This design was run with modified .lib files in place of the original ASAP7 PDK's. Gate delays, capacitances and power were changed (see the excerpt below), so these are not the results of the original ASAP7. The PDK's .lef, .gds and wire RC files are unchanged.

File: src/rtl/chunked_lookahead_subtractor_pkg.sv
// ============================================================================
// Module   : lookahead_pkg
// Brief    : Shared types and elaboration helpers for the lookahead adder and
//            subtractor family.
// Revision : 1.0 - initial release
// ============================================================================
`default_nettype none

package lookahead_pkg;

  typedef enum logic [1:0] {
    IDLE = 2'd0,
    RUN  = 2'd1,
    DONE = 2'd2
  } state_e;

  function automatic int nchunk(input int width, input int chunk);
    if (chunk < 1) return 1;
    return width / chunk;
  endfunction

  // True when the slice width divides the operand width cleanly.
  function automatic bit chunk_legal(input int width, input int chunk);
    if (chunk < 1 || chunk > width) return 1'b0;
    return (width % chunk) == 0;
  endfunction

endpackage

`default_nettype wire

File: src/rtl/chunked_lookahead_subtractor_if.sv
// ============================================================================
// Module   : chunked_lookahead_subtractor_if
// Brief    : Operand/result valid-ready bundle for the chunked subtractor.
// Revision : 1.0 - initial release
// ============================================================================
`default_nettype none

interface chunked_lookahead_subtractor_if #(
  parameter int WIDTH = 16
);
  logic             i_valid;
  logic             o_ready;
  logic [WIDTH-1:0] i_minuend;
  logic [WIDTH-1:0] i_subtrahend;
  logic             o_valid;
  logic             i_ready;
  logic [WIDTH-1:0] o_diff;
  logic             o_borrow;

  modport slave (
    input  i_valid, i_minuend, i_subtrahend, i_ready,
    output o_ready, o_valid, o_diff, o_borrow
  );

  modport master (
    output i_valid, i_minuend, i_subtrahend, i_ready,
    input  o_ready, o_valid, o_diff, o_borrow
  );
endinterface

`default_nettype wire

File: src/rtl/chunked_lookahead_subtractor_slice.sv
// ============================================================================
// Module   : borrow_lookahead_slice
// Brief    : Combinational CHUNK-bit subtract slice with full borrow lookahead.
// Revision : 1.0 - initial release
// ============================================================================
`default_nettype none

module borrow_lookahead_slice #(
  parameter int CHUNK = 4
) (
  input  logic [CHUNK-1:0] a,
  input  logic [CHUNK-1:0] b,
  input  logic             bin,
  output logic [CHUNK-1:0] d,
  output logic             bout
);

  logic [CHUNK-1:0] gb;
  logic [CHUNK-1:0] pb;
  logic [CHUNK:0]   bw;

  assign gb    = ~a & b;
  assign pb    = ~(a ^ b);
  assign bw[0] = bin;

  // Each borrow is a flat sum of generate terms gated by the propagates above them.
  for (genvar i = 0; i < CHUNK; i++) begin : g_bit
    logic [i:0] term;
    for (genvar j = 0; j <= i; j++) begin : g_term
      if (j == i) begin : g_gen
        assign term[j] = gb[j];
      end else begin : g_prop
        assign term[j] = gb[j] & (&pb[i:j+1]);
      end
    end
    assign bw[i+1] = (|term) | (bin & (&pb[i:0]));
  end

  assign d    = a ^ b ^ bw[CHUNK-1:0];
  assign bout = bw[CHUNK];

endmodule

`default_nettype wire

File: src/rtl/chunked_lookahead_subtractor.sv
// ============================================================================
// Module   : chunked_lookahead_subtractor
// Brief    : Sequential A-B, one CHUNK-bit lookahead slice per cycle, LSB first,
//            valid/ready on both sides. Optional macro SUB_SATURATE_EN floors
//            the result at zero when the final borrow is set.
// Revision : 1.0 - initial release
// ============================================================================
`default_nettype none

module chunked_lookahead_subtractor
  import lookahead_pkg::*;
#(
  parameter int WIDTH = 16,
  parameter int CHUNK = 4
) (
  input logic                           clk,
  input logic                           rst,
  chunked_lookahead_subtractor_if.slave bus
);

  localparam int NCHUNK   = nchunk(WIDTH, CHUNK);
  localparam bit CHUNK_OK = chunk_legal(WIDTH, CHUNK);
  localparam int IDX_W    = (NCHUNK > 1) ? $clog2(NCHUNK) : 1;
  localparam logic [IDX_W-1:0] LAST_IDX = IDX_W'(NCHUNK - 1);

  if (!CHUNK_OK) begin : g_bad_param
    $error("chunked_lookahead_subtractor: WIDTH must be a multiple of CHUNK");
  end

  state_e           state_q, state_d;
  logic [IDX_W-1:0] idx_q, idx_d;
  logic [WIDTH-1:0] a_q, a_d;
  logic [WIDTH-1:0] b_q, b_d;
  logic [WIDTH-1:0] diff_q, diff_d;
  logic             borrow_q, borrow_d;

  logic [CHUNK-1:0] slice_a;
  logic [CHUNK-1:0] slice_b;
  logic [CHUNK-1:0] slice_d;
  logic             slice_bout;

  assign slice_a = a_q[int'(idx_q)*CHUNK +: CHUNK];
  assign slice_b = b_q[int'(idx_q)*CHUNK +: CHUNK];

  borrow_lookahead_slice #(
    .CHUNK (CHUNK)
  ) u_slice (
    .a    (slice_a),
    .b    (slice_b),
    .bin  (borrow_q),
    .d    (slice_d),
    .bout (slice_bout)
  );

  always_ff @(posedge clk or posedge rst) begin
    if (rst) begin
      state_q  <= IDLE;
      idx_q    <= '0;
      a_q      <= '0;
      b_q      <= '0;
      diff_q   <= '0;
      borrow_q <= 1'b0;
    end else begin
      state_q  <= state_d;
      idx_q    <= idx_d;
      a_q      <= a_d;
      b_q      <= b_d;
      diff_q   <= diff_d;
      borrow_q <= borrow_d;
    end
  end

  always_comb begin
    state_d  = state_q;
    idx_d    = idx_q;
    a_d      = a_q;
    b_d      = b_q;
    diff_d   = diff_q;
    borrow_d = borrow_q;
    case (state_q)
      IDLE: begin
        if (bus.i_valid) begin
          a_d      = bus.i_minuend;
          b_d      = bus.i_subtrahend;
          borrow_d = 1'b0;
          idx_d    = '0;
          state_d  = RUN;
        end
      end
      RUN: begin
        diff_d[int'(idx_q)*CHUNK +: CHUNK] = slice_d;
        borrow_d = slice_bout;
        if (idx_q == LAST_IDX) begin
          idx_d   = '0;
          state_d = DONE;
`ifdef SUB_SATURATE_EN
          if (slice_bout) begin
            diff_d = '0;
          end
`endif
        end else begin
          idx_d = idx_q + 1'b1;
        end
      end
      DONE: begin
        if (bus.i_ready) begin
          state_d = IDLE;
        end
      end
      default: begin
        state_d = IDLE;
      end
    endcase
  end

  assign bus.o_ready  = (state_q == IDLE);
  assign bus.o_valid  = (state_q == DONE);
  assign bus.o_diff   = diff_q;
  assign bus.o_borrow = borrow_q;

endmodule

`default_nettype wire

File: src/flat_wrapper.sv
// flat-port wrapper written by rule: the top's interface ports become plain ports
module chunked_lookahead_subtractor_flat import lookahead_pkg::*;
#(
  parameter int WIDTH = 16,
  parameter int CHUNK = 4
)
  (clk, rst, bus_i_valid, bus_i_minuend, bus_i_subtrahend, bus_i_ready, bus_o_ready, bus_o_valid, bus_o_diff, bus_o_borrow);
  chunked_lookahead_subtractor_if #(.WIDTH(WIDTH)) bus_i ();
  input logic clk;
  input logic rst;
  input wire logic [$bits(bus_i.i_valid)-1:0] bus_i_valid;
  input wire logic [$bits(bus_i.i_minuend)-1:0] bus_i_minuend;
  input wire logic [$bits(bus_i.i_subtrahend)-1:0] bus_i_subtrahend;
  input wire logic [$bits(bus_i.i_ready)-1:0] bus_i_ready;
  output wire logic [$bits(bus_i.o_ready)-1:0] bus_o_ready;
  output wire logic [$bits(bus_i.o_valid)-1:0] bus_o_valid;
  output wire logic [$bits(bus_i.o_diff)-1:0] bus_o_diff;
  output wire logic [$bits(bus_i.o_borrow)-1:0] bus_o_borrow;
  assign bus_i.i_valid = bus_i_valid;
  assign bus_i.i_minuend = bus_i_minuend;
  assign bus_i.i_subtrahend = bus_i_subtrahend;
  assign bus_i.i_ready = bus_i_ready;
  assign bus_o_ready = bus_i.o_ready;
  assign bus_o_valid = bus_i.o_valid;
  assign bus_o_diff = bus_i.o_diff;
  assign bus_o_borrow = bus_i.o_borrow;
  chunked_lookahead_subtractor #(.WIDTH(WIDTH), .CHUNK(CHUNK)) u_core (.clk(clk), .rst(rst), .bus(bus_i));
endmodule
File: config.mk
export PLATFORM = asap7
export DESIGN_NAME = chunked_lookahead_subtractor_flat
export DESIGN_NICKNAME = d
export VERILOG_FILES = /design/src/rtl/chunked_lookahead_subtractor_pkg.sv /design/src/rtl/chunked_lookahead_subtractor_if.sv /design/src/rtl/chunked_lookahead_subtractor_slice.sv /design/src/rtl/chunked_lookahead_subtractor.sv /design/src/flat_wrapper.sv
export SDC_FILE = /design/constraint.sdc
export NUM_CORES = 1
export LEC_CHECK = 0
export BUFFER_PORTS_ARGS = -buffer_cell BUFx4_ASAP7_75t_R
export CAP_MARGIN = 0
export CORE_UTILIZATION = 57
export CORNER = TC
export CTS_CLUSTER_SIZE = 20
export DETAILED_ROUTE_END_ITERATION = 6
export PLACE_DENSITY = 0.91
export SETUP_SLACK_MARGIN = 50.0
export SLEW_MARGIN = 30
export SYNTH_ARGS = -nofsm -noshare
export SYNTH_HDL_FRONTEND = slang
export SYNTH_SLANG_ARGS = --single-unit
export TC_NLDM_LIB_FILES = /design/modified/asap7sc7p5t_AO_RVT_TT_nldm_211120.lib /design/modified/asap7sc7p5t_INVBUF_RVT_TT_nldm_220122.lib /design/modified/asap7sc7p5t_OA_RVT_TT_nldm_211120.lib /design/modified/asap7sc7p5t_SIMPLE_RVT_TT_nldm_211120.lib /design/modified/asap7sc7p5t_SEQ_RVT_TT_nldm_220123.lib
File: constraint.sdc
# times in ps, capacitances in fF
create_clock -name clk -period 460 [get_ports clk]
set_input_delay 92 -clock clk [delete_from_list [all_inputs] [get_ports clk]]
set_output_delay 92 -clock clk [all_outputs]
set_load 10 [all_outputs]
File: asap7_excerpts/config.mk
# Some lines of asap7/config.mk
# A value set with ?= is a default, which the design's own settings replace.
export DONT_USE_CELLS          = *x1p*_ASAP7* *xp*_ASAP7*
export DONT_USE_CELLS          += SDF* ICG*
export MIN_ROUTING_LAYER       ?= M2
export MIN_CLK_ROUTING_LAYER   ?= M4
export MAX_ROUTING_LAYER       ?= M7
File: asap7_excerpts/tech.lef
# Some lines of asap7/lef/asap7_tech_1x_201209.lef
LAYER M1
  TYPE ROUTING ;
  DIRECTION VERTICAL ;
  PITCH 0.036 ;
  WIDTH 0.018 ;
END M1
LAYER M2
  TYPE ROUTING ;
  DIRECTION HORIZONTAL ;
  WIDTH 0.018 ;
  PITCH 0.045 0.036 ;
END M2
LAYER M3
  TYPE ROUTING ;
  DIRECTION VERTICAL ;
  PITCH 0.036 ;
  WIDTH 0.018 ;
END M3
LAYER M4
  TYPE ROUTING ;
  DIRECTION HORIZONTAL ;
  PITCH 0.048 ;
  WIDTH 0.024 ;
END M4
LAYER M5
  TYPE ROUTING ;
  DIRECTION VERTICAL ;
  PITCH 0.048 ;
  WIDTH 0.024 ;
END M5
LAYER M6
  TYPE ROUTING ;
  DIRECTION HORIZONTAL ;
  PITCH 0.064 ;
  WIDTH 0.032 ;
END M6
LAYER M7
  TYPE ROUTING ;
  DIRECTION VERTICAL ;
  PITCH 0.064 ;
  WIDTH 0.032 ;
  TYPE ROUTING ;
  DIRECTION VERTICAL ;
END M7
# Some lines of asap7/lef/asap7sc7p5t_28_R_1x_220121a.lef
SITE asap7sc7p5t
  CLASS CORE ;
  SIZE 0.054 BY 0.270 ;
END asap7sc7p5t
File: asap7_excerpts/setRC.tcl
# Some lines of asap7/setRC.tcl
# kohm/um and fF/um, for estimates until the routed wires are extracted.
set_layer_rc -layer M2 -resistance 4.62311E-02 -capacitance 1.84542E-01
set_layer_rc -layer M3 -resistance 3.63251E-02 -capacitance 1.53955E-01
set_layer_rc -layer M4 -resistance 2.03083E-02 -capacitance 1.89434E-01
set_layer_rc -layer M5 -resistance 1.93005E-02 -capacitance 1.71593E-01
set_layer_rc -layer M6 -resistance 1.18619E-02 -capacitance 1.76146E-01
set_layer_rc -layer M7 -resistance 1.25311E-02 -capacitance 1.47030E-01
set_wire_rc -signal -resistance 3.23151E-02 -capacitance 1.73323E-01
set_wire_rc -clock -resistance 5.13971E-02 -capacitance 1.44549E-01
File: asap7_excerpts/modified/cells.lib
/* modified .lib (not the original values) */
/* An excerpt, not the whole library; the values are the modified ones that the flow read. Cells:
   for some kinds of gate, the type with the most instances after synthesis of the first run. Some
   cells of the worst setup path after synthesis of the first run are included. Some of that path's
   arcs have their delay table, with only the index points near the path's slews and loads. Of an
   arc's conditions, only those that set its delay on the path are kept. Further tables are
   examples, with their first few index points only. Units and nominal conditions, the same in each
   file, are given once. Other cells, attributes and tables are omitted. */
/* /design/modified/asap7sc7p5t_AO_RVT_TT_nldm_211120.lib (modified) */
library (asap7sc7p5t_AO_RVT_TT_nldm_211120) {
  delay_model : table_lookup;
  capacitive_load_unit (1,ff);
  leakage_power_unit : "1pW";
  time_unit : "1ps";
  voltage_unit : "1V";
  input_threshold_pct_fall : 50;
  input_threshold_pct_rise : 50;
  nom_voltage : 0.7;
  output_threshold_pct_fall : 50;
  output_threshold_pct_rise : 50;
  slew_lower_threshold_pct_fall : 10;
  slew_lower_threshold_pct_rise : 10;
  slew_upper_threshold_pct_fall : 90;
  slew_upper_threshold_pct_rise : 90;
  lu_table_template (delay_template_7x7_x1) {
    variable_1 : input_net_transition;
    variable_2 : total_output_net_capacitance;
  }
  cell (AO21x1_ASAP7_75t_R) {
    area : 0.08748;
    leakage_power () {
      value : 65.5198;
    }
    pin (Y) {
      direction : output;
      function : "(A1 * A2) + (B)";
      timing () {
        related_pin : "A1";
        timing_sense : positive_unate;
        timing_type : combinational;
        cell_rise (delay_template_7x7_x1) {
          index_1 ("5, 10");
          index_2 ("0.72, 1.44");
          values ( \
            "24.0648, 28.788", \
            "25.6638, 30.3848" \
          );
        }
      }
    }
    pin (A1) {
      direction : input;
      capacitance : 0.67835;
    }
    pin (A2) {
      direction : input;
      capacitance : 0.695424;
    }
    pin (B) {
      direction : input;
      capacitance : 0.696299;
    }
  }
}
/* /design/modified/asap7sc7p5t_INVBUF_RVT_TT_nldm_220122.lib (modified) */
library (asap7sc7p5t_INVBUF_RVT_TT_nldm_211120) {
  lu_table_template (delay_template_7x7_x1) {
    variable_1 : input_net_transition;
    variable_2 : total_output_net_capacitance;
  }
  cell (BUFx12f_ASAP7_75t_R) {
    area : 0.26244;
    pin (Y) {
      direction : output;
      function : "A";
      timing () {
        related_pin : "A";
        timing_sense : positive_unate;
        timing_type : combinational;
        cell_fall (delay_template_7x7_x1) {
          index_1 ("20, 40");
          index_2 ("5.76, 11.52, 23.04");
          values ( \
            "20.5414, 22.7817, 26.5148", \
            "26.2094, 28.5237, 32.3599" \
          );
        }
      }
    }
    pin (A) {
      direction : input;
      capacitance : 1.94459;
    }
  }
  cell (BUFx2_ASAP7_75t_R) {
    area : 0.0729;
    leakage_power () {
      value : 114.598;
    }
    pin (Y) {
      direction : output;
      function : "A";
    }
    pin (A) {
      direction : input;
      capacitance : 0.443452;
    }
  }
  cell (INVx1_ASAP7_75t_R) {
    area : 0.04374;
    leakage_power () {
      value : 29.1605;
    }
    pin (Y) {
      direction : output;
      function : "!A";
      timing () {
        related_pin : "A";
        timing_sense : negative_unate;
        timing_type : combinational;
        cell_rise (delay_template_7x7_x1) {
          index_1 ("20, 40, 80");
          index_2 ("1.44, 2.88");
          values ( \
            "13.7417, 19.0481", \
            "18.6287, 25.4125", \
            "25.311, 34.8666" \
          );
        }
      }
    }
    pin (A) {
      direction : input;
      capacitance : 0.52074;
    }
  }
}
/* /design/modified/asap7sc7p5t_OA_RVT_TT_nldm_211120.lib (modified) */
library (asap7sc7p5t_OA_RVT_TT_nldm_211120) {
  lu_table_template (delay_template_7x7_x1) {
    variable_1 : input_net_transition;
    variable_2 : total_output_net_capacitance;
  }
  power_lut_template (power_template_7x7_x1) {
    variable_1 : input_transition_time;
    variable_2 : total_output_net_capacitance;
  }
  cell (OA211x2_ASAP7_75t_R) {
    area : 0.11664;
    pin (Y) {
      direction : output;
      function : "(A1 * B * C) + (A2 * B * C)";
      timing () {
        related_pin : "A2";
        timing_sense : positive_unate;
        timing_type : combinational;
        cell_fall (delay_template_7x7_x1) {
          index_1 ("10, 20");
          index_2 ("1.44, 2.88");
          values ( \
            "46.0418, 51.5838", \
            "50.1109, 55.6468" \
          );
        }
      }
    }
    pin (A1) {
      direction : input;
      capacitance : 0.512497;
    }
    pin (A2) {
      direction : input;
      capacitance : 0.542753;
    }
    pin (B) {
      direction : input;
      capacitance : 0.413503;
    }
    pin (C) {
      direction : input;
      capacitance : 0.424677;
    }
  }
  cell (OA21x2_ASAP7_75t_R) {
    area : 0.10206;
    leakage_power () {
      value : 163.596;
    }
    pin (Y) {
      direction : output;
      function : "(A1 * B) + (A2 * B)";
      internal_power () {
        related_pin : "B";
        when : "(!A1 * A2)";
        rise_power (power_template_7x7_x1) {
          index_1 ("5, 10");
          index_2 ("1.44, 2.88, 5.76");
          values ( \
            "0.18193, 0.190722, 0.199641", \
            "0.178051, 0.186578, 0.195726" \
          );
        }
      }
    }
    pin (A1) {
      direction : input;
      capacitance : 0.582418;
    }
    pin (A2) {
      direction : input;
      capacitance : 0.614136;
    }
    pin (B) {
      direction : input;
      capacitance : 0.601287;
    }
  }
}
/* /design/modified/asap7sc7p5t_SIMPLE_RVT_TT_nldm_211120.lib (modified) */
library (asap7sc7p5t_SIMPLE_RVT_TT_nldm_211120) {
  lu_table_template (delay_template_7x7_x1) {
    variable_1 : input_net_transition;
    variable_2 : total_output_net_capacitance;
  }
  power_lut_template (power_template_7x7_x1) {
    variable_1 : input_transition_time;
    variable_2 : total_output_net_capacitance;
  }
  cell (AND2x4_ASAP7_75t_R) {
    area : 0.1458;
    leakage_power () {
      value : 179.744;
    }
    pin (Y) {
      direction : output;
      function : "(A * B)";
    }
    pin (A) {
      direction : input;
      capacitance : 1.10465;
    }
    pin (B) {
      direction : input;
      capacitance : 1.06533;
    }
  }
  cell (AND5x2_ASAP7_75t_R) {
    area : 0.2916;
    pin (Y) {
      direction : output;
      function : "(A * B * C * D * E)";
      timing () {
        related_pin : "A";
        timing_sense : positive_unate;
        timing_type : combinational;
        cell_rise (delay_template_7x7_x1) {
          index_1 ("20, 40");
          index_2 ("5.76, 11.52");
          values ( \
            "59.094, 76.5451", \
            "66.0264, 83.4784" \
          );
        }
      }
    }
    pin (A) {
      direction : input;
      capacitance : 1.07721;
    }
    pin (B) {
      direction : input;
      capacitance : 1.02489;
    }
    pin (C) {
      direction : input;
      capacitance : 1.05604;
    }
    pin (D) {
      direction : input;
      capacitance : 1.02343;
    }
    pin (E) {
      direction : input;
      capacitance : 1.00973;
    }
  }
  cell (FAx1_ASAP7_75t_R) {
    area : 0.20412;
    leakage_power () {
      value : 190.97;
    }
    pin (CON) {
      direction : output;
      function : "(!A * !B) + (!A * !CI) + (!B * !CI)";
      timing () {
        related_pin : "B";
        timing_sense : negative_unate;
        timing_type : combinational;
        when : "(A * !CI)";
        cell_fall (delay_template_7x7_x1) {
          index_1 ("20, 40, 80");
          index_2 ("0.72, 1.44");
          values ( \
            "19.6529, 23.7856", \
            "25.097, 29.8097", \
            "32.6689, 38.9947" \
          );
        }
      }
    }
    pin (SN) {
      direction : output;
      function : "(A * B * !CI) + (A * !B * CI) + (!A * B * CI) + (!A * !B * !CI)";
    }
    pin (A) {
      direction : input;
      capacitance : 1.49811;
    }
    pin (B) {
      direction : input;
      capacitance : 1.6373;
    }
    pin (CI) {
      direction : input;
      capacitance : 1.22546;
    }
  }
  cell (NAND2x1_ASAP7_75t_R) {
    area : 0.08748;
    leakage_power () {
      value : 81.1996;
    }
    pin (Y) {
      direction : output;
      function : "(!A) + (!B)";
      timing () {
        related_pin : "A";
        timing_sense : negative_unate;
        timing_type : combinational;
        cell_rise (delay_template_7x7_x1) {
          index_1 ("5, 10, 20");
          index_2 ("0.72, 1.44");
          values ( \
            "18.0562, 23.2139", \
            "21.0409, 26.368", \
            "27.4062, 32.6328" \
          );
        }
      }
      internal_power () {
        related_pin : "B";
        rise_power (power_template_7x7_x1) {
          index_1 ("5, 10");
          index_2 ("0.72, 1.44");
          values ( \
            "0.211346, 0.219753", \
            "0.203031, 0.209618" \
          );
        }
      }
    }
    pin (A) {
      direction : input;
      capacitance : 0.81195;
    }
    pin (B) {
      direction : input;
      capacitance : 0.812071;
    }
  }
  cell (NOR2x1_ASAP7_75t_R) {
    area : 0.08748;
    leakage_power () {
      value : 55.8027;
    }
    pin (Y) {
      direction : output;
      function : "(!A * !B)";
      timing () {
        related_pin : "B";
        timing_sense : negative_unate;
        timing_type : combinational;
        cell_rise (delay_template_7x7_x1) {
          index_1 ("5, 10, 20");
          index_2 ("1.44, 2.88, 5.76");
          values ( \
            "16.5211, 24.9642, 41.5069", \
            "18.8395, 27.1912, 43.8195", \
            "23.4213, 32.002, 48.6871" \
          );
        }
      }
    }
    pin (A) {
      direction : input;
      capacitance : 0.971319;
    }
    pin (B) {
      direction : input;
      capacitance : 0.986665;
    }
  }
  cell (OR2x2_ASAP7_75t_R) {
    area : 0.08748;
    leakage_power () {
      value : 139.673;
    }
    pin (Y) {
      direction : output;
      function : "(A) + (B)";
      timing () {
        related_pin : "A";
        timing_sense : positive_unate;
        timing_type : combinational;
        cell_rise (delay_template_7x7_x1) {
          index_1 ("5, 10, 20");
          index_2 ("1.44, 2.88, 5.76");
          values ( \
            "20.1853, 23.8659, 30.4502", \
            "22.11, 25.808, 32.3952", \
            "25.7837, 29.434, 36.0185" \
          );
        }
      }
    }
    pin (A) {
      direction : input;
      capacitance : 0.542187;
    }
    pin (B) {
      direction : input;
      capacitance : 0.557217;
    }
  }
  cell (TIEHIx1_ASAP7_75t_R) {
    area : 0.04374;
    leakage_power () {
      value : 0.657625;
    }
    pin (H) {
      direction : output;
      function : "1";
    }
  }
  cell (XOR2x2_ASAP7_75t_R) {
    area : 0.16038;
    leakage_power () {
      value : 129.219;
    }
    pin (Y) {
      direction : output;
      function : "(A * !B) + (!A * B)";
      timing () {
        related_pin : "A";
        timing_sense : positive_unate;
        timing_type : combinational;
        when : "!B";
        cell_rise (delay_template_7x7_x1) {
          index_1 ("5, 10, 20");
          index_2 ("1.44, 2.88");
          values ( \
            "25.757, 30.1253", \
            "27.1058, 31.4711", \
            "29.6069, 33.9518" \
          );
        }
      }
    }
    pin (A) {
      direction : input;
      capacitance : 0.939254;
    }
    pin (B) {
      direction : input;
      capacitance : 0.991472;
    }
  }
}
/* /design/modified/asap7sc7p5t_SEQ_RVT_TT_nldm_220123.lib (modified) */
library (asap7sc7p5t_SEQ_RVT_TT_nldm_220123) {
  lu_table_template (delay_template_7x7) {
    variable_1 : input_net_transition;
    variable_2 : total_output_net_capacitance;
  }
  power_lut_template (passive_power_template_7x1) {
    variable_1 : input_transition_time;
  }
  cell (DFFASRHQNx1_ASAP7_75t_R) {
    area : 0.37908;
    leakage_power () {
      value : 204.874;
    }
    pin (QN) {
      direction : output;
      function : "IQN";
      timing () {
        related_pin : "CLK";
        timing_sense : non_unate;
        timing_type : rising_edge;
        cell_fall (delay_template_7x7) {
          index_1 ("5, 10, 20");
          index_2 ("2.88, 5.76");
          values ( \
            "65.1996, 78.2259", \
            "66.877, 79.9033", \
            "70.137, 83.1656" \
          );
        }
      }
    }
    pin (CLK) {
      direction : input;
      capacitance : 0.449012;
      internal_power () {
        when : "(!D * !RESETN * !SETN * !QN)";
        rise_power (passive_power_template_7x1) {
          index_1 ("5, 10, 20");
          values ( \
            "0.325757, 0.322212, 0.316258" \
          );
        }
      }
    }
    pin (D) {
      direction : input;
      capacitance : 0.544829;
    }
    pin (RESETN) {
      direction : input;
      capacitance : 0.717596;
    }
    pin (SETN) {
      direction : input;
      capacitance : 1.04707;
    }
    ff (IQN,IQNN) {
      clear : "!SETN";
      clocked_on : "CLK";
      next_state : "!D";
      preset : "!RESETN";
    }
  }
}
# results with the modified .lib
# Cells and area after synthesis of the first run, for the excerpt's cell types
# synth_cells_by_type
lib_cell	count	area_um2
DFFASRHQNx1	53	20.091
NAND2x1	51	4.461
OA21x2	44	4.491
INVx1	31	1.356
BUFx2	14	1.021
AO21x1	12	1.050
AND2x4	8	1.166
OA211x2	7	0.816
OR2x2	4	0.350
BUFx12f	3	0.787
NOR2x1	3	0.262
FAx1	2	0.408
AND5x2	1	0.292
XOR2x2	1	0.160
TIEHIx1	1	0.044
other types (21)	54	7.786
total	289	44.542

# Cell delays on the worst setup path before layout of the first run
# OpenSTA, ideal clock, no wires.
# synth_path_start
path_type	reg-to-reg
launch_clk_at_ps	0.0
# synth_path_arcs
lib_cell	pins	edge_in_out	in_slew_ps	output_load_fF	cell_delay_ps	t_out_ps
DFFASRHQNx1	CLK to QN	rise to fall	0.0	2.94	63.8	63.8
BUFx12f	A to Y	fall to fall	37.4	10.36	27.3	91.1
BUFx6f	A to Y	fall to fall	11.8	7.20	20.4	111.6
BUFx6f	A to Y	fall to fall	12.2	6.38	20.1	131.6
OA211x2	A2 to Y	fall to fall	11.4	0.98	44.8	176.5
NOR2x1	B to Y	fall to rise	19.6	2.55	29.9	206.4
FAx1	B to CON	rise to fall	41.5	0.52	24.1	230.4
INVx1	A to Y	fall to rise	32.6	2.82	22.8	253.2
AND5x2	A to Y	rise to rise	28.5	2.49	52.1	305.4
OA21x2	A2 to Y	rise to rise	28.4	3.65	45.9	351.3
OA31x2	A1 to Y	rise to rise	31.2	0.54	46.8	398.0
# synth_path_end
arrival_ps	398.0
t_required_ps	436.9
path_slack_ps	38.9

# results with the modified .lib
==> results of run 1 <==
## final cells by class
type	instances	area, um^2	area share (%)
Multi-Input combinational cell	182	21.08	37.60
Sequential cell	53	20.09	35.83
Timing Repair Buffer	77	8.456	15.08
Tie cell	53	2.318	4.134
Tap cell	64	1.866	3.328
Inverter	32	1.502	2.678
Clock buffer	6	0.6853	1.222
Clock inverter	1	0.07290	0.1300
## critical path, cell delays in order, from the launching register on
cell and delay (ps):
DFFASRHQNx1 70, BUFx6f 24, BUFx12f 17, AND2x4 26
AO211x2 39, AO221x2 54, AND5x2 60, OA21x2 47
OA31x2 50
## power breakdown
| group | total [mW] | switching, mW | internal, mW |
|---|---|---|---|
| combinational | 0.814 | 0.387 | 0.427 |
| sequential | 0.349 | 0.0550 | 0.294 |
| clock | 0.0734 | 0.0405 | 0.0329 |
| total | 1.24 | 0.482 | 0.754 |
## registers in the layout (all words and copies together) (netlist names)
signal               cells
u_core.state_q           2
u_core.b_q              16
u_core.idx_q             2
u_core.bus.o_borrow      1
u_core.a_q              16
u_core.bus.o_diff       16
## cell usage in the layout, fill, tap and decap left out, drive strengths merged
master / Yosys / layout
AOI21: 5 / 5
AND2: 15 / 15
XOR2: 1 / 1
OA21: 44 / 44
NOR3: 1 / 1
INV: 32 / 33
AOI211: 4 / 4
BUF: 21 / 83
OR3: 4 / 4
AO21: 12 / 12
DFFASRHQN: 53 / 53
NAND2: 51 / 51
OA31: 4 / 4
TIEHI: 1 / 53
OR2: 4 / 4
AO22: 1 / 1
NAND3: 1 / 1
AO211: 8 / 8
OAI21: 3 / 3
AND4: 1 / 1
FA: 2 / 2
NOR2: 3 / 3
OA211: 7 / 7
AND3: 1 / 1
AO32: 1 / 1
MAJ: 2 / 2
AO221: 5 / 5
AND5: 2 / 2
## how the worst max path moves through the flow
stage                          from                    end  slack [ps]
floorplan           u_core.idx_q[0]  u_core.bus.o_diff[15]          43
global placement    u_core.idx_q[0]   u_core.bus.o_diff[6]          21
detailed placement  u_core.idx_q[0]   u_core.bus.o_diff[6]           8
CTS                 u_core.idx_q[1]  u_core.bus.o_diff[15]          50
global route        u_core.idx_q[0]  u_core.bus.o_diff[15]          45
finish              u_core.idx_q[0]  u_core.bus.o_diff[15]          52
## logic make-up after synthesis
group | count (synthesis) | synth area share (%)
adders and majority gates | 4 | 1.506
DFF | 53 | 45.11
other | 1 | 0.09820
AOI/OAI and AO/OA | 94 | 26.35
xor gates and xnor gates | 1 | 0.3601
and+or+nand+nor | 83 | 18.23
buffers and inverters | 53 | 8.347
## layer usage
layer	vias up	wire, um	track usage, %
M6	0	0	0
M3	166	395	15.87
M4	24	71	2.641
M2	1626	272	18.08
M5	0	21	1.875
M1	1130	-	-
M7	-	0	0
## what timing repair did
action / 4_1_cts / 5_1_grt
setup buffers: 12 / 3
endpoints found under the setup margin: 12 / 12
pin swaps: 11 / 11
gates cloned: 0 / 1
gates resized for setup: 8 / 10
==> reports/metrics.yaml, run 1 <==
logic_synthesis:
  yosysMostFrequentCell: "DFFASRHQNx1"
  synth_common_cells: "53 x DFFASRHQNx1, 51 x NAND2x1, 44 x OA21x2, 31 x INVx1, 14 x BUFx2"
  netlist_instances: 289
  syn_area_um2: 44.54
  synth_flop_cell: "DFFASRHQNx1"
  synth_largest_area_cell: "DFFASRHQNx1"
  synth.distinct_cells: 36
  synth_top_area_share_pct: 45.11
  synth_warnings: 1
  ys_top_cells_by_area: "DFFASRHQNx1 45%, OA21x2 10%, NAND2x1 10%, AO211x2 4.2%, INVx1 3.0%"
  ys_ff_latch: 53
  postSynthAreaPerCell_um2: 0.1541
  ys_seq_area_share_pct: 45.11
  synthArstFlopShare_pct: 100.0
layout:
  area_growth_pct: 25.89
  antenna_cells: 0
  nFillCells: 334
  stdcell_count: 468
  final_nets: 442
  drive_above_1_share_pct: 45.05
  final_area_um2: 56.07
  final_util_pct: 73.73
placement:
  dp_hpwl_um: 541.6
  placed_cells: 443
  place_area_um2: 52.66
  place_ws_ps: 8.370
  gp_congestion: 0.5300
  port_buffers: 54
timing:
  clock.fmax_mhz: 2453
  max_slew_margin_pct: 67.29
  whs_ps: 47.31
  setup-tns-final_ps: 0
  final_max_slew_viol_count: 0
  rsz0062_at_grt: "true"
  setup_viol: 0
  period_minus_slack_ps: 407.6
  setup_ws_ps: 52.36
  hold_viol: 0
  period_share_pct: 88.62
  tightest_slew_ps: 104.7
  fin_skew_ps: 6.451
global_routing:
  grt_max_degree: 57
  grt_use_total_pct: 7.860
  grt_pass1_wl_mm: 1.257
  grt_pass1_vias: 2755
  grt_overflow: 0
floorplan:
  core_um2: 76.05
  initial_core_util_pct: 58.57
  ioPinCount: 55
  dieArea_um2: 117.5
  fp-row-count: 32
  die_w_um: 10.84
  fp.dieH_um: 10.84
clock_network:
  numCtsBuffers: 5
  h-tree-depth: 2
  clock_tree.buffer_depth: 2
  clock-sinks: 53
  cts_tree: "done"
  cts-root-buf: "BUFx2"
  clkTransAtPathRegs_ps: 43
  clock_latency_ps: 54
  cts.hold.buffers_added: 0
worst_setup_path:
  r2r-end: "u_core.bus.o_diff[15]"
  start_kind: "flip-flop"
  endpoint_kind: "flip-flop"
  reg2regPathDepth: 8
  worstSetupPathType: "reg2reg"
  required_ps: 496
  crit_fanout: 5
  rr_startpoint: "u_core.idx_q[0]"
  cp.arrival_ps: 443
  r2r_setup_slack_ps: 52
min_path:
  hold_class: "in2async"
run_status:
  status: "finished, final reports clean"
pwr:
  power_leakage_nw: 30.23
  p_total_mw: 1.236
  ir_drop_v: 0.007300
  power.density_mw_per_mm2: 22050
detailed_routing:
  first_pass_iters: 2
  vias: 2946
  drt_iter0_drc: 52
  via_per_inst: 6.295
  drtAntennaViolNets: 0
  routedWlPerCell_um: 1.626
  drc: 0
  drt_wl_total_um: 761
flow_run:
  maxCapViolations: 0
(Power assumes the default switching activity.)
==> run 2, diff against run 1 <==
- ABC_AREA: not set -> 1
- PLACE_DENSITY: 0.91 -> 0.92
# results with the modified .lib
==> run 2 against run 1 <==
Net effect: maximum frequency rose by 0.86%; sequential power fell by 5%; critical endpoint is now u_core.bus.o_diff[3]; highest routed layer unchanged; clock skew barely moved; largest cell class is now sequential cells; sequential share of layout area rose by 1.2 points; clock-buffer cell count rose by 2; utilization rose by 2.3 points; critical path type unchanged; clock power rose by 9.8%; final area fell by 3.1%; area after synthesis fell by 6.2%; first-iteration DRC count rose by 15%; register-to-register slack improved by 3 ps.
==> reports/metrics.yaml, run 2 <==
run_status:
  status: "finished, final reports clean"
worst_setup_path:
  reg2regPathDepth: 12
  cp.arrival_ps: 437
  r2r-end: "u_core.bus.o_diff[3]"
  startpoint: "u_core.idx_q[0]"
  r2r_setup_slack_ps: 56
  endpoint_kind: "flip-flop"
  worstSetupPathType: "reg2reg"
  required_ps: 493
  start_kind: "flip-flop"
  crit_end: "u_core.bus.o_diff[3]"
  crit_fanout: 7
  rr_startpoint: "u_core.idx_q[0]"
layout:
  multi_input_area_um2: 18.47
  area.sequential_um2: 20.09
  final_cell_mix: "63 x NOR2x1, 55 x BUFx4, 53 x DFFASRHQNx1, 53 x TIEHIx1, 49 x AO21x1"
  final_nets: 467
  area_growth_pct: 29.96
  antenna_cells: 0
  drive_above_1_share_pct: 28.14
  nFillCells: 349
  layout_commonest_cell: "NOR2x1"
logic_synthesis:
  synth_top_area_share_pct: 48.06
  synthSimpleGateAreaFrac_pct: 20.86
  synth_compound_area_share_pct: 19.15
  synth_largest_area_cell: "DFFASRHQNx1"
  syn_area_um2: 41.80
  synth_common_cells: "70 x NOR2x1, 53 x DFFASRHQNx1, 49 x AO21x1, 45 x INVx1, 21 x OAI21x1"
  netlist_instances: 299
  synthArstFlopShare_pct: 100.0
  postSynthAreaPerCell_um2: 0.1398
  yosysMostFrequentCell: "NOR2x1"
  synthAdderAreaFrac_pct: 1.291
  ys_top_cells_by_area: "DFFASRHQNx1 48%, NOR2x1 15%, AO21x1 10%, OAI21x1 5.9%, INVx1 4.7%"
  synth_warnings: 1
  ys_ff_latch: 53
  synth_comb_area_leader: "simple AND/OR/NAND/NOR gates"
  synth.distinct_cells: 27
  synth_xor_area_share_pct: 1.918
  ys_seq_area_share_pct: 48.06
  synth_flop_cell: "DFFASRHQNx1"
timing:
  final_max_slew_viol_count: 0
  max_slew_margin_pct: 35.32
  period_share_pct: 87.86
  setup-tns-final_ps: 0
  clock.fmax_mhz: 2474
  hold_viol: 0
  fin_skew_ps: 6.459
  tightest_slew_ps: 207.0
  rsz0062_at_grt: "true"
  period_minus_slack_ps: 404.2
  setup_viol: 0
min_path:
  hold_class: "in2reg"
  hold_depth: 2
  hold_start: "bus_i_minuend[6]"
placement:
  dp_hpwl_um: 549.8
  port_buffers: 54
  gp_congestion: 0.5235
floorplan:
  die_w_um: 10.56
  ioPinCount: 55
  fp-row-count: 31
  fp.dieH_um: 10.56
  initial_core_util_pct: 58.53
  core_um2: 71.41
  dieArea_um2: 111.6
detailed_routing:
  wl_m3_um: 382
  via_per_inst: 5.915
  drc: 0
  routedWlPerCell_um: 1.524
  first_pass_iters: 3
  drt_iter0_drc: 60
  vias: 2910
  m2_length_um: 257
  drt_wl_total_um: 750
  drtAntennaViolNets: 0
  routed-wl-m4_um: 75
global_routing:
  grt_pass1_wl_mm: 1.224
  grt_max_degree: 66
  grt_use_total_pct: 8.497
  grt_pass1_vias: 2776
  grt_overflow: 0
clock_network:
  clkTransAtPathRegs_ps: 44
  clock-sinks: 53
  numCtsBuffers: 5
  clock_latency_ps: 54
  cts-root-buf: "BUFx2"
  cts.hold.buffers_added: 0
  clock_tree.buffer_depth: 2
  h-tree-depth: 2
  cts_tree: "done"
flow_run:
  maxCapViolations: 0
pwr:
  ir_drop_v: 0.006830
  power_leakage_nw: 26.69
  p_total_mw: 1.210
  power.density_mw_per_mm2: 22280
==> run 2: cell count changes after synthesis, sizes merged, moves of 5 or more <==
cell,change
AND2,-8
AND3,+5
AO21,+37
AO211,-8
AO221,-5
BUF,-8
INV,+15
NAND2,-41
NOR2,+69
OA21,-43
OA211,-7
OAI21,+18
==> run 2: logic make-up (layout without fill, tap and decap cells) <==
kind of cell,after synthesis,after routing
AO/OA/AOI/OAI,80,80
buffers and inverters,60,139
other,1,53
adder cells (fa/ha/maj),3,3
XOR/XNOR,5,5
flip-flops,53,53
AND/OR/NAND/NOR,97,97
==> run 2: timing repair <==
action | 4_1_cts | 5_1_grt
pin swaps | 1 | 13
setup buffers | 7 | 18
endpoints found under the setup margin | 16 | 8
gates resized for setup | 3 | 8
==> run 2: report_power, final <==
group | total, mW | switching [mW] | internal, mW
registers | 0.330 | 0.0506 | 0.279
logic | 0.800 | 0.427 | 0.373
clock network | 0.0806 | 0.0396 | 0.0409
==> run 2: per-stage QoR <==
| stage | area [um^2] | hold WS, ps | utilization [%] | std cells | worst slack, ps |
|---|---|---|---|---|---|
| 3_5_place_dp | 50.49 | 76.00 | 70.70 | 459 | 14.27 |
| 6_report | 54.33 | 66.67 | 76.07 | 492 | 55.83 |
| 3_3_place_gp | 50.49 | 75.49 | 70.70 | 459 | 22.71 |
| 4_1_cts | 52.30 | 66.60 | 73.23 | 474 | 52.58 |
| 5_1_grt | 54.33 | 63.92 | 76.07 | 492 | 45.26 |
| 2_1_floorplan | 44.08 | 78.28 | - | 351 | 50.37 |
==> run 2: worst min path at each step <==
stage                                  to  slack (ps)
finish                      u_core.a_q[6]          67
global placement     u_core.bus.o_diff[1]          75
global route                u_core.b_q[3]          64
floorplan           u_core.bus.o_diff[10]          78
detailed placement   u_core.bus.o_diff[4]          76
CTS                         u_core.b_q[1]          67
==> run 2: layout make-up <==
type	count	share of cell area [%]
clock buffers	8	1.664
multi-input cells	185	34.00
flip-flops and latches	53	36.98
repair buffers	84	15.62
well taps	62	3.328
tie cells	53	4.267
inverters	47	4.133
==> run 2: layer usage <==
| metal | GRT usage (%) | vias up | share of wire [%] |
|---|---|---|---|
| M3 | 17.89 | 185 | 51 |
| M4 | 3.067 | 32 | 10 |
| M2 | 17.64 | 1560 | 34 |
| M7 | 0 | - | 0 |
| M6 | 0 | 0 | 0 |
| M1 | - | 1133 | - |
| M5 | 2.888 | 0 | 4.7 |
==> run 2: worst max-delay path, stage by stage (launching register included) <==
cell and delay [ps]:
DFFASRHQNx1 69, BUFx6f 26, BUFx3 28, NOR2x2 27, AOI22x1 23, NAND2x1 30
INVx1 17, FAx1 23, INVx1 21, NAND2x2 28, OAI21x1 22, XOR2x2 46
AOI21x1 24
